$ cat config.mk
export PLATFORM = asap7
export DESIGN_NAME = captura_de_numero_flat
export DESIGN_NICKNAME = d
export VERILOG_FILES = /design/src/rtl/captura_de_numero_if.sv /design/src/rtl/captura_de_numero.sv /design/src/flat_wrapper.sv
export SDC_FILE = /design/constraint.sdc
export NUM_CORES = 1
export LEC_CHECK = 0
export ABC_AREA = 1
export BUFFER_PORTS_ARGS = -buffer_cell BUFx2_ASAP7_75t_R
export CAP_MARGIN = 20
export CORE_MARGIN = 1
export CORE_UTILIZATION = 66
export CORNER = BC
export CTS_BUF_LIST = BUFx2_ASAP7_75t_R
export CTS_CLUSTER_SIZE = 40
export DETAILED_ROUTE_END_ITERATION = 6
export GPL_TIMING_DRIVEN = 1
export PLACE_DENSITY = 0.88
export SLEW_MARGIN = 20
export SYNTH_ARGS = -nofsm -noshare
export SYNTH_HDL_FRONTEND = slang
export SYNTH_SLANG_ARGS = --single-unit
export TNS_END_PERCENT = 50
$ cat constraint.sdc
# times in ps, capacitances in fF
create_clock -name clk -period 835 [get_ports clk]
set_input_delay 125.25 -clock clk [delete_from_list [all_inputs] [get_ports clk]]
set_output_delay 125.25 -clock clk [all_outputs]
set_load 1 [all_outputs]
$ cat src/rtl/captura_de_numero_if.sv
// Key/operand bus between the keypad reading stage, the operand capture
// block and the operand consumer.
interface captura_de_numero_if #(
  parameter int WIDTH  = 4,
  parameter int DIGITS = 4,
  parameter int BIN_W  = 14
) ();
  logic [WIDTH-1:0]             pressed_col_in;
  logic [WIDTH-1:0]             pressed_row_in;
  logic                         pressed_valid_in;
  logic                         ack_read;
  logic [BIN_W-1:0]             number_out;
  logic [4*DIGITS-1:0]          bcd_out;
  logic [$clog2(DIGITS+1)-1:0]  digit_count;
  logic                         number_valid;
  logic                         number_ack;
  logic [1:0]                   op_out;
  logic                         op_valid;
  logic                         key_error;

  // Environment side: reading stage plus operand consumer.
  modport master (
    output pressed_col_in, pressed_row_in, pressed_valid_in, number_ack,
    input  ack_read, number_out, bcd_out, digit_count, number_valid,
    input  op_out, op_valid, key_error
  );

  // Capture block side.
  modport slave (
    input  pressed_col_in, pressed_row_in, pressed_valid_in, number_ack,
    output ack_read, number_out, bcd_out, digit_count, number_valid,
    output op_out, op_valid, key_error
  );
endinterface

$ cat src/rtl/captura_de_numero.sv
// Operand capture: acknowledges latched keypad keys, decodes them against
// the 4x4 map and builds a decimal operand (binary + BCD). '*' clears,
// '#' commits, A-D are forwarded as operator codes. DIGITS must be >= 2.
module captura_de_numero #(
  parameter int WIDTH  = 4,
  parameter int DIGITS = 4,
  parameter int BIN_W  = 14
) (
  input  logic                 clk,
  input  logic                 rst,
  captura_de_numero_if.slave   bus
);
  localparam int BCD_W = 4 * DIGITS;
  localparam int CNT_W = $clog2(DIGITS + 1);

  // Decoded key codes: 0-9 digits, then '*', '#', and A-D as 12-15.
  localparam logic [3:0] KEY_STAR = 4'd10;
  localparam logic [3:0] KEY_HASH = 4'd11;

  typedef enum logic [1:0] {IDLE, ACK, WAIT_CLR} state_t;

  state_t             state, state_next;
  logic [BIN_W-1:0]   number_q, number_d;
  logic [BCD_W-1:0]   bcd_q, bcd_d;
  logic [CNT_W-1:0]   count_q, count_d;
  logic               nvalid_q, nvalid_d;
  logic [1:0]         op_q, op_d;
  logic               opv_q, opv_d;
  logic               err_q, err_d;
  logic [3:0]         key_code;
  logic               well_formed;
  logic               key_take;

  function automatic logic is_onehot(input logic [WIDTH-1:0] v);
    return (v != '0) && ((v & (v - WIDTH'(1))) == '0);
  endfunction

  function automatic logic [1:0] onehot_index(input logic [WIDTH-1:0] v);
    logic [1:0] idx;
    idx = '0;
    for (int i = 0; i < WIDTH; i++)
      if (v[i]) idx = i[1:0];
    return idx;
  endfunction

  function automatic logic [3:0] decode_key(input logic [1:0] row, input logic [1:0] col);
    logic [3:0] r4, c4;
    r4 = {2'b00, row};
    c4 = {2'b00, col};
    if (col == 2'd3)      return {2'b11, row};
    else if (row == 2'd3) begin
      case (col)
        2'd0:    return KEY_STAR;
        2'd1:    return 4'd0;
        default: return KEY_HASH;
      endcase
    end
    else                  return r4 * 4'd3 + c4 + 4'd1;
  endfunction

  assign well_formed = is_onehot(bus.pressed_row_in) && is_onehot(bus.pressed_col_in);
  assign key_code    = decode_key(onehot_index(bus.pressed_row_in),
                                  onehot_index(bus.pressed_col_in));
  assign key_take    = (state == IDLE) && bus.pressed_valid_in;

  // Handshake state register.
  always_ff @(posedge clk) begin
    if (rst) state <= IDLE;
    else     state <= state_next;
  end

  // Next state: one decode per latched key, then wait for the latch to clear.
  always_comb begin
    state_next = state;
    case (state)
      IDLE:     if (bus.pressed_valid_in) state_next = ACK;
      ACK:      state_next = WAIT_CLR;
      WAIT_CLR: if (!bus.pressed_valid_in) state_next = IDLE;
      default:  state_next = IDLE;
    endcase
  end

  // Operand update: consumer ack clears first, then the key acts on the result.
  always_comb begin
    number_d = number_q;
    bcd_d    = bcd_q;
    count_d  = count_q;
    nvalid_d = nvalid_q;
    op_d     = op_q;
    opv_d    = 1'b0;
    err_d    = 1'b0;
    if (nvalid_q && bus.number_ack) begin
      number_d = '0;
      bcd_d    = '0;
      count_d  = '0;
      nvalid_d = 1'b0;
    end
    if (key_take) begin
      if (!well_formed) begin
        err_d = 1'b1;
      end else if (key_code <= 4'd9) begin
        if ((count_d < CNT_W'(DIGITS)) && !nvalid_d) begin
          number_d = number_d * BIN_W'(10) + BIN_W'(key_code);
          bcd_d    = {bcd_d[BCD_W-5:0], key_code};
          count_d  = count_d + CNT_W'(1);
        end else begin
          err_d = 1'b1;
        end
      end else if (key_code == KEY_STAR) begin
        number_d = '0;
        bcd_d    = '0;
        count_d  = '0;
        nvalid_d = 1'b0;
      end else if (key_code == KEY_HASH) begin
        if ((count_d != '0) && !nvalid_d) nvalid_d = 1'b1;
      end else begin
        op_d  = key_code[1:0];
        opv_d = 1'b1;
      end
    end
  end

  // Operand and pulse output registers.
  always_ff @(posedge clk) begin
    if (rst) begin
      number_q <= '0;
      bcd_q    <= '0;
      count_q  <= '0;
      nvalid_q <= 1'b0;
      op_q     <= '0;
      opv_q    <= 1'b0;
      err_q    <= 1'b0;
    end else begin
      number_q <= number_d;
      bcd_q    <= bcd_d;
      count_q  <= count_d;
      nvalid_q <= nvalid_d;
      op_q     <= op_d;
      opv_q    <= opv_d;
      err_q    <= err_d;
    end
  end

  assign bus.ack_read     = (state == ACK);
  assign bus.number_out   = number_q;
  assign bus.bcd_out      = bcd_q;
  assign bus.digit_count  = count_q;
  assign bus.number_valid = nvalid_q;
  assign bus.op_out       = op_q;
  assign bus.op_valid     = opv_q;
  assign bus.key_error    = err_q;
endmodule
$ cat src/flat_wrapper.sv
// flat-port wrapper written by rule: the top's interface ports become plain ports
module captura_de_numero_flat 
#(
  parameter int WIDTH  = 4,
  parameter int DIGITS = 4,
  parameter int BIN_W  = 14
)
  (clk, rst, bus_pressed_col_in, bus_pressed_row_in, bus_pressed_valid_in, bus_number_ack, bus_ack_read, bus_number_out, bus_bcd_out, bus_digit_count, bus_number_valid, bus_op_out, bus_op_valid, bus_key_error);
  captura_de_numero_if #(.WIDTH(WIDTH), .DIGITS(DIGITS), .BIN_W(BIN_W)) bus_i ();
  input  logic clk;
  input  logic rst;
  input wire logic [$bits(bus_i.pressed_col_in)-1:0] bus_pressed_col_in;
  input wire logic [$bits(bus_i.pressed_row_in)-1:0] bus_pressed_row_in;
  input wire logic [$bits(bus_i.pressed_valid_in)-1:0] bus_pressed_valid_in;
  input wire logic [$bits(bus_i.number_ack)-1:0] bus_number_ack;
  output wire logic [$bits(bus_i.ack_read)-1:0] bus_ack_read;
  output wire logic [$bits(bus_i.number_out)-1:0] bus_number_out;
  output wire logic [$bits(bus_i.bcd_out)-1:0] bus_bcd_out;
  output wire logic [$bits(bus_i.digit_count)-1:0] bus_digit_count;
  output wire logic [$bits(bus_i.number_valid)-1:0] bus_number_valid;
  output wire logic [$bits(bus_i.op_out)-1:0] bus_op_out;
  output wire logic [$bits(bus_i.op_valid)-1:0] bus_op_valid;
  output wire logic [$bits(bus_i.key_error)-1:0] bus_key_error;
  assign bus_i.pressed_col_in = bus_pressed_col_in;
  assign bus_i.pressed_row_in = bus_pressed_row_in;
  assign bus_i.pressed_valid_in = bus_pressed_valid_in;
  assign bus_i.number_ack = bus_number_ack;
  assign bus_ack_read = bus_i.ack_read;
  assign bus_number_out = bus_i.number_out;
  assign bus_bcd_out = bus_i.bcd_out;
  assign bus_digit_count = bus_i.digit_count;
  assign bus_number_valid = bus_i.number_valid;
  assign bus_op_out = bus_i.op_out;
  assign bus_op_valid = bus_i.op_valid;
  assign bus_key_error = bus_i.key_error;
  captura_de_numero #(.WIDTH(WIDTH), .DIGITS(DIGITS), .BIN_W(BIN_W)) u_core (.clk(clk), .rst(rst), .bus(bus_i));
endmodule
=== Word level (Yosys, flattened, before mapping) ===
Cells that the tools add are included.

* Add/sub/neg operators: 6
* Multiply operators: 2
* Divide/modulo/power cells: 0
* Order comparisons: 2
* Equality and inequality tests: 9
* Shift-type cells: 0
* Multiplexer cells: 41
* Bitwise gates (word level): 7
* Reduce and logical (&&, ||, !) cells: 19

{| class="wikitable"
|+ Operator list
! operator !! count
|-
| $mux 16 || 6
|-
| $mux 14 || 6
|-
| $mux 3 || 6
|-
| $add 14x4->14 || 1
|-
| $mul 14x3->13 const B || 1
|-
| $mux 1 || 13
|-
| $mux 2 || 6
|-
| $and 4x4->4 || 2
|-
| $eq 4x4->1 const B || 2
|-
| $logic_not 4->1 || 2
|-
| $mux 4 || 2
|-
| $pmux 4 s2 || 1
|-
| $reduce_bool 4->1 || 2
|-
| $sub 4x1->4 const B || 2
|-
| $logic_and 1x1->1 || 7
|-
| $eq 2x2->1 const B || 3
|-
| $pmux 2 s3 || 1
|-
| $not 1->1 || 5
|-
| $reduce_and 5->1 || 1
|-
| $reduce_or 5->1 || 1
|-
| $add 4x1->4 const B || 1
|-
| $add 4x2->4 || 1
|-
| $eq 2x1->1 const B || 2
|-
| $le 4x4->1 const B || 1
|-
| 9 further kinds || 11
|}

* Register bits: 40
* Latch bits: 0
* Memory bits (writable): 0
* Bits in read-only memories: 0
* Bits of input ports: 12
* Output and inout bits: 39
* Word-level logic and storage cells: 94
* Memories kept: 0

=== Logic depth before layout (Yosys ltp) ===
Gate-level depths: netlist of the first run.

* Depth in word-level cells: 14
* Gate-level depth with buffers: 18

=== Least setup slack after synthesis of the first run ===
No wires, ideal clock.

* Path type: in2reg
* From: in bus_number_ack
* To: reg u_core.number_q[10] (netlist: u_core.bus.number_out[10])
* Arrival time: 430.9 ps
* Data required time: 828.1 ps
* Slack: 397.2 ps
* Stages on the path: 14
* Buffers on the path: 1
* Path through: BUFx3 -> AOI21x1 -> XOR2x2 -> NAND2x2 -> NAND2x1 -> OAI21x1 -> FAx1 -> OR4x1 -> OR3x1 -> NOR2x1 -> NAND2x1 -> XOR2x1 -> OA21x2 -> OA21x2

* Word-level cells in the longest chain between the ends: 8
* Elaborated cells between the ends (all ways): 14
* Classes of those cells: add/sub (1); mul (1); order compare (1); mux (8); reduce/logical (3)

{| class="wikitable"
|+ Ends and longest elaborated chain
! element !! RTL line !! RTL
|-
| start, declared || flat_wrapper.sv:15 || <nowiki>input wire logic [$bits(bus_i.number_ack)-1:0] bus_number_ack;</nowiki>
|-
| $logic_and 1x1->1 * || captura_de_numero.sv:92 || <nowiki>if (nvalid_q && bus.number_ack) begin</nowiki>
|-
| $mux 14, or another cell as far along || captura_de_numero.sv:92 ||
|-
| $mul 14x3->13, or another cell as far along || captura_de_numero.sv:103 || <nowiki>number_d = number_d * BIN_W'(10) + BIN_W'(key_code);</nowiki>
|-
| $add 14x4->14 / $logic_and 1x1->1 (equally long branches) || captura_de_numero.sv:103, captura_de_numero.sv:102 ||
|-
| $mux 14 || captura_de_numero.sv:102 || <nowiki>if ((count_d < CNT_W'(DIGITS)) && !nvalid_d) begin</nowiki>
|-
| $mux 14 || captura_de_numero.sv:101 || <nowiki>end else if (key_code <= 4'd9) begin</nowiki>
|-
| $mux 14 || captura_de_numero.sv:99 || <nowiki>if (!well_formed) begin</nowiki>
|-
| $mux 14 * || captura_de_numero.sv:98 || <nowiki>if (key_take) begin</nowiki>
|-
| end signal, assigned || captura_de_numero.sv:134 || <nowiki>number_q <= number_d;</nowiki>
|-
| end, declared || captura_de_numero.sv:23 || <nowiki>logic [BIN_W-1:0] number_q, number_d;</nowiki>
|}

Every way passes the cells marked *; elsewhere a longest branch is shown, timed or not.
A chain may end at the register's enable or synchronous reset.

=== Worst setup path after layout of the first run ===
* From: in bus_number_ack
* To: reg u_core.number_q[13] (netlist: u_core.bus.number_out[13])

Same word-level chain as after synthesis.

==> results of run 1 <==
final cells by class:
cell class / count / area share (%)
timing repair buffer: 50 / 5.94
clock inverter: 3 / 0.451
inverter: 102 / 7.75
multi-input combinational: 359 / 63.1
clock buffer: 5 / 0.594
tap: 66 / 3.14
sequential: 40 / 19.0
routing by layer:
layer | GRT usage, % | up-vias | routed length [um]
M7 | 0 | - | 0
M6 | 0 | 0 | 0
M5 | 2.11 | 0 | 29
M4 | 2.45 | 37 | 109
M3 | 25.4 | 261 | 591
M2 | 23.7 | 2313 | 384
M1 | - | 1738 | -
path summary, 6_finish.rpt:
path,to,slack [ps]
worst max-delay path,u_core.bus.number_out[13]$_SDFF_PP0_,380
worst min-delay path,u_core.bus.bcd_out[14]$_SDFF_PP0_,45
worst max register to register,u_core.bus.number_out[13]$_SDFF_PP0_,396
worst min register to register,u_core.bus.bcd_out[14]$_SDFF_PP0_,45
synth_stat cells:
cell      instances
AND3x1           18
INVx4             1
BUFx3             2
AO22x1            2
AO21x1           25
INVx2             7
INVx1            93
XOR2x2           29
NOR2x2            1
OA21x2           22
BUFx2            10
BUFx12f           1
AOI221x1          3
DFFHQNx1         40
OR4x1             3
XNOR2x2           6
FAx1              3
XOR2x1            1
NAND2x1          61
AO32x1           21
NOR3x1            1
AOI21x1          36
OA211x2           3
OAI21x1          31
NAND3x1           8
AND2x2           32
NAND2x2           3
NOR2x1           47
INVx11            1
OR3x1             3
registers in the layout, summed over array words and instances, names as in the netlist:
register	count
u_core.bus.number_out	14
u_core.state	2
u_core.bus.bcd_out	16
u_core.bus.op_valid	1
u_core.bus.number_valid	1
u_core.bus.key_error	1
u_core.bus.op_out	2
u_core.bus.digit_count	3
logic make-up (layout without fill, tap and decap cells):
group | Yosys count | count (layout) | share of synthesized area [%]
xor+xnor | 36 | 36 | 10.3
buf+inv | 115 | 160 | 10.5
compound gates | 143 | 143 | 28.3
flops | 40 | 40 | 20.7
fa+ha+maj | 3 | 3 | 1.09
simple gates | 177 | 177 | 29.1
power by group through the flow:
| stage | Sequential [uW] | Clock [uW] | Combinational, uW |
|---|---|---|---|
| 2_1_floorplan | 77.3 | 0 | 32.6 |
| 3_3_place_gp | 77.4 | 0 | 37.6 |
| 3_5_place_dp | 77.4 | 0 | 38.1 |
| 4_1_cts | 74.6 | 38.8 | 38.2 |
| 5_1_grt | 74.7 | 40.6 | 40.1 |
| 6_report | 74.6 | 38.7 | 38.4 |
critical path, cell delays in order:
cell and delay, ps:
BUFx2 27, NAND2x1 88, AO21x1 35, INVx1 24, NOR2x1 35, INVx1 16
NAND2x1 13, AO21x1 34, INVx1 30, OR3x1 29, AOI21x1 8
metrics by stage:
stage / hold slack [ps] / utilization [%]
after floorplan: 40.7 / -
after global placement: 42.7 / 74.2
after detailed placement: 43.0 / 74.2
after CTS: 44.7 / 75.0
after global routing: 46.8 / 75.0
final: 44.7 / 75.0
==> results.md, run 1 <==
- P_sw: a little over 50 uW
- Syn_area_per_cell: 0.110 sq um
- Maximum capacitance violations: 0
- CTS tree: built
- RSZ-0062 raised after global routing: false
- Vias: approximately 4,300
- # H-tree levels: 2
- Worst-path maximum fanout: 37
- Sw Share: between 30% and 40%
- Placed instance area: 60.7 sq um
- Routed length per placed instance: 1.78 um
- Reg2reg start: u_core.bus.number_valid$_SDFF_PP0_
- R2R depth: 11
- HP Class: reg -> reg
- Seq/Total Area, Yosys: between 20% and 30%
- Die height: roughly 11 um
- Crit path launch type: input pin
- Placed wire-length estimate: ~920 um
- Worst hold path startpoint: u_core.bus.bcd_out[14]$_SDFF_PP0_
- Post-place setup slack: 347 ps
- Power Density: ~2500 nW/um^2
- Drc violations: 0
- Total grt overflow: 0
- Die area: between 100 and 150 sq um
- Final period utilization: 54.4%
- Final Total Pwr: between 150 and 200 uW
- Worst-Skew Late Latency: ~41 ps
- Post-layout min period: 455 ps
- Starting Density: between 60% and 70%
- Area of all sequential standard cells: ~12 sq um
- Class of the most critical setup path: in -> reg
- Clock transition at path regs: roughly 32 ps
- Comb power frac: approximately 25%
- Setup violators final: 0
- Commonest non-fill, non-tap cell in the layout: INVx1
- Post-DRT Antenna Nets: 0
- Worst setup EP type: register
- CP Data Required Time: approximately 860 ps
- Fmax: ~2.2 GHz
- Antenna Cells: 0
- Clk_skew: between 3 and 4 ps
- Total Neg Setup Slack: 0 ps
- Number of distinct library cells after synthesis: 30
- Syn Std Cell Area: approximately 56 sq um
- Area of the multi-input gates: ~39 sq um
- Pre-antenna DRT Iters: 3
- Internal: about 100 uW
- Post-cts resize count: 0
- NumNets Final: between 500 and 600
- Clock tree buffer depth: 2
- # clock sinks: 40
- CTS root buf: BUFx2
- Cells on Worst Hold Path: 1
- FP Rows: 33
- Slew margin rel.: between 40% and 50%
- Post-CTS Setup Repair Bufs: 0
- Core area: approximately 80 sq um
- Yosys top cell by area: DFFHQNx1
- DRT iter0 DRCs: a little over 70
- Slew @ Worst Pin: roughly 190 ps
- Final hold vios: 0
- Synth area leaders: DFFHQNx1 (21%), NAND2x1 (9.5%), XOR2x2 (8.3%), AOI21x1 (7.5%), NOR2x1 (7.3%)
- Non-Filler Instances: 625
- Hold Buf Count CTS: 0
- Max-slew violation count: 0
- Top-Level Pins: between 50 and 60
- Post-synthesis sequential element count: 40
- Num CTS Buffers: 5
- Port bufs: 50
- Yosys top cell area share: around 21%
- Vias in the first global route: 4,199
- Share of cells above drive strength 1: between 20 and 30%
- Outcome: finished, final reports clean
- Post-Place Cells: 617
- Vias per cell: about 7.0
- Gate Count Post-Synth: 514
- Total track usage: roughly 11%
- Fillers: ~470
- VDD IR max: roughly 1.1 mV
- Pleak: between 0.04 and 0.05 uW
- Pin count of the biggest net entering global routing: 38
- Synth warn: 1
- Die W: approximately 11 um
- Gpl congestion: roughly 0.58
- First-pass GRT wire length: roughly 1.9 mm
- Clock share of power: approximately 26%
- Final instance area: between 60 and 70 sq um
- Final WS setup: 380 ps
- Worst setup startpoint: bus_number_ack
- Net Count, Synth: 529
- Sequential share of power: about half
- WL final: 1.11 mm
- CP arrival: just under 500 ps
- Post-synthesis to final-layout area growth: 8.96%
- Most frequent cells in the layout: INVx1 (93), NAND2x1 (61), BUFx2 (55)
(Power assumes the default switching activity.)
==> run 2: changes to the inputs <==
- CORE_UTILIZATION: 66 -> 61
- PLACE_DENSITY: 0.88 -> 0.82
- clock period: 835 -> 430 ps (I/O delays scaled with it)
==> run 2 against run 1 <==
Net effect: final area rose by 0.86%; routed wire length rose by 4.0%; via count rose by 0.62%; final cell count rose by 1.3%; largest power group unchanged; combinational power rose by 94%; utilization fell by 6.5 points; register-to-register slack got worse by 360 ps; count of clock-buffer cells in the layout did not move; highest routed layer unchanged; clock skew rose by 0.41 ps; largest cell class unchanged.
==> results.md, run 2 (synthesized netlist as in run 1, its figures left out) <==
- Placed wire-length estimate: 954 um
- Cells on Worst Hold Path: 2
- CP max stage cell: DFFHQNx1
- Top-Level Pins: just over 50
- Antenna Cells: 0
- R2R depth: 15
- CTS tree: built
- # clock sinks: 40
- M4 Routed Length: 85 um
- M3 WL: 644 um
- Share of cells above drive strength 1: 29.7%
- Crit-path cells: BUFx3 -> OAI21x1 -> NOR2x1 -> INVx1 -> NOR2x1 -> INVx1 -> OAI21x1 -> FAx1 -> OR4x1 -> OR3x1 -> NOR2x1 -> NAND2x1 -> XOR2x1 -> OA21x2 -> OA21x2
- Placed instance area: between 60 and 70 sq um
- Starting Density: 62.4%
- Most frequent cells in the layout: INVx1 (93), NAND2x1 (61), BUFx2 (55)
- Non-Filler Instances: 633
- Num CTS Buffers: 5
- Total grt overflow: 0
- Vias: about 4,400
- CP Data Required Time: about 470 ps
- DRT iter0 DRCs: 67
- Fmax: 2.52 GHz
- Drc violations: 0
- Post-layout min period: between 300 and 400 ps
- Area of the multi-input gates: a little under 40 sq um
- Die height: 11.6 um
- First-pass GRT wire length: 1.90 mm
- Port bufs: 50
- Final hold vios: 0
- Total Neg Setup Slack: 0 ps
- Max reg flops: 16
- Worst setup EP type: register
- WL final: about 1.2 mm
- Power Density: 4810 nW/um^2
- Slew margin rel.: a little under three quarters
- Worst setup startpoint: u_core.bus.number_valid$_SDFF_PP0_
- Post-synthesis to final-layout area growth: 9.89%
- Final period utilization: between 90% and 100%
- Post-DRT Antenna Nets: 0
- Critical path depth: 15
- Clock transition at path regs: ~34 ps
- Final instance area: between 60 and 70 sq um
- CP arrival: 439 ps
- Clk_skew: 4.25 ps
- Maximum capacitance violations: 0
- Hold WS: between 40 and 50 ps
- Routed length per placed instance: 1.83 um
- CP peak stage delay: approximately 66 ps
- Outcome: finished, final reports clean
- RSZ-0062 raised after global routing: false
- Worst-path maximum fanout: 7
- Max-slew violation count: 0
- Post-CTS Setup Repair Bufs: 0
- Post-Place Cells: 625
- Total track usage: about a tenth
- Slew @ Worst Pin: about 90 ps
- Worst hold path startpoint: rst
- Reg2reg start: u_core.bus.number_valid$_SDFF_PP0_
- Pre-antenna DRT Iters: 4
- Vias per cell: 6.91
- Vias in the first global route: between 4,000 and 5,000
- Fillers: 523
- Gpl congestion: 0.593
- Largest delay share family, worst path: simple AND/OR/NAND/NOR gates
- Setup violators final: 0
- Core area: approximately 90 sq um
- NumNets Final: just under 600
- Clock tree buffer depth: 2
- Class of the most critical setup path: reg -> reg
- HP Class: in -> reg
- Hold Buf Count CTS: 0
- Pleak: ~0.042 uW
- M2 wire length: 386 um
- CP most frequent cell: NOR2x1
- Commonest non-fill, non-tap cell in the layout: INVx1
- Pin count of the biggest net entering global routing: 30
- # H-tree levels: 2
- Post-cts resize count: 0
- Die W: about 12 um
- Area of all sequential standard cells: ~12 sq um
- Crit path launch type: register
- Die area: approximately 130 sq um
- WP buf/inv: 3
- CTS root buf: BUFx2
- VDD IR max: roughly 1.6 mV
- FP Rows: 35
- Worst-Skew Late Latency: 42 ps
[run 2: changes by cell type in the layout (fill, tap and decap cells not counted), sizes merged]
cell	change
BUF	+4
[run 2: layout make-up]
class / count / area share (%)
Clock inverter: 3 / 0.448
Tap cell: 70 / 3.30
Timing Repair Buffer: 54 / 6.55
Multi-Input combinational cell: 359 / 62.6
Inverter: 102 / 7.68
Sequential cell: 40 / 18.8
Clock buffer: 5 / 0.589
[run 2: worst register-to-register path: cells and delay by family (launching register included)]
family | cells | stage delay (ps)
compound gates | 4 | 64
simple gates | 6 | 123
buf+inv | 3 | 61
xor+xnor | 1 | 19
fa+ha+maj | 1 | 65
flops | 1 | 66
[run 2: per-stage QoR]
step                      setup WS (ps)  utilization, %  total power, uW
final                              33.8            68.5              297
after floorplan                    52.9               -              213
after CTS                          36.4            68.5              297
after global routing               22.5            68.5              305
after global placement             15.6            67.8              224
after detailed placement           8.49            67.8              225
[run 2: path summary, 6_finish.rpt]
kind                                               end  slack (ps)
setup / recovery  u_core.bus.number_out[10]$_SDFF_PP0_          34
hold / removal    u_core.bus.number_out[12]$_SDFF_PP0_          41
setup reg to reg  u_core.bus.number_out[10]$_SDFF_PP0_          34
hold reg to reg      u_core.bus.bcd_out[12]$_SDFF_PP0_          45
[run 2: layer usage]
| layer | vias up | GRT usage (%) | share of wire (%) |
|---|---|---|---|
| M1 | 1746 | - | - |
| M3 | 225 | 24.9 | 56 |
| M7 | - | 0 | 0 |
| M6 | 0 | 0 | 0 |
| M2 | 2363 | 21.4 | 33 |
| M5 | 0 | 3.03 | 3.7 |
| M4 | 42 | 1.83 | 7.3 |
[run 2: power by group]
part	leakage (uW)	internal [uW]	total [uW]	switching (uW)
Combinational	0.0349	30.8	74.4	43.6
Sequential	0.00658	143	145	2.12
Clock	0.000429	21.4	78.1	56.7
Total	0.0419	195	297	102
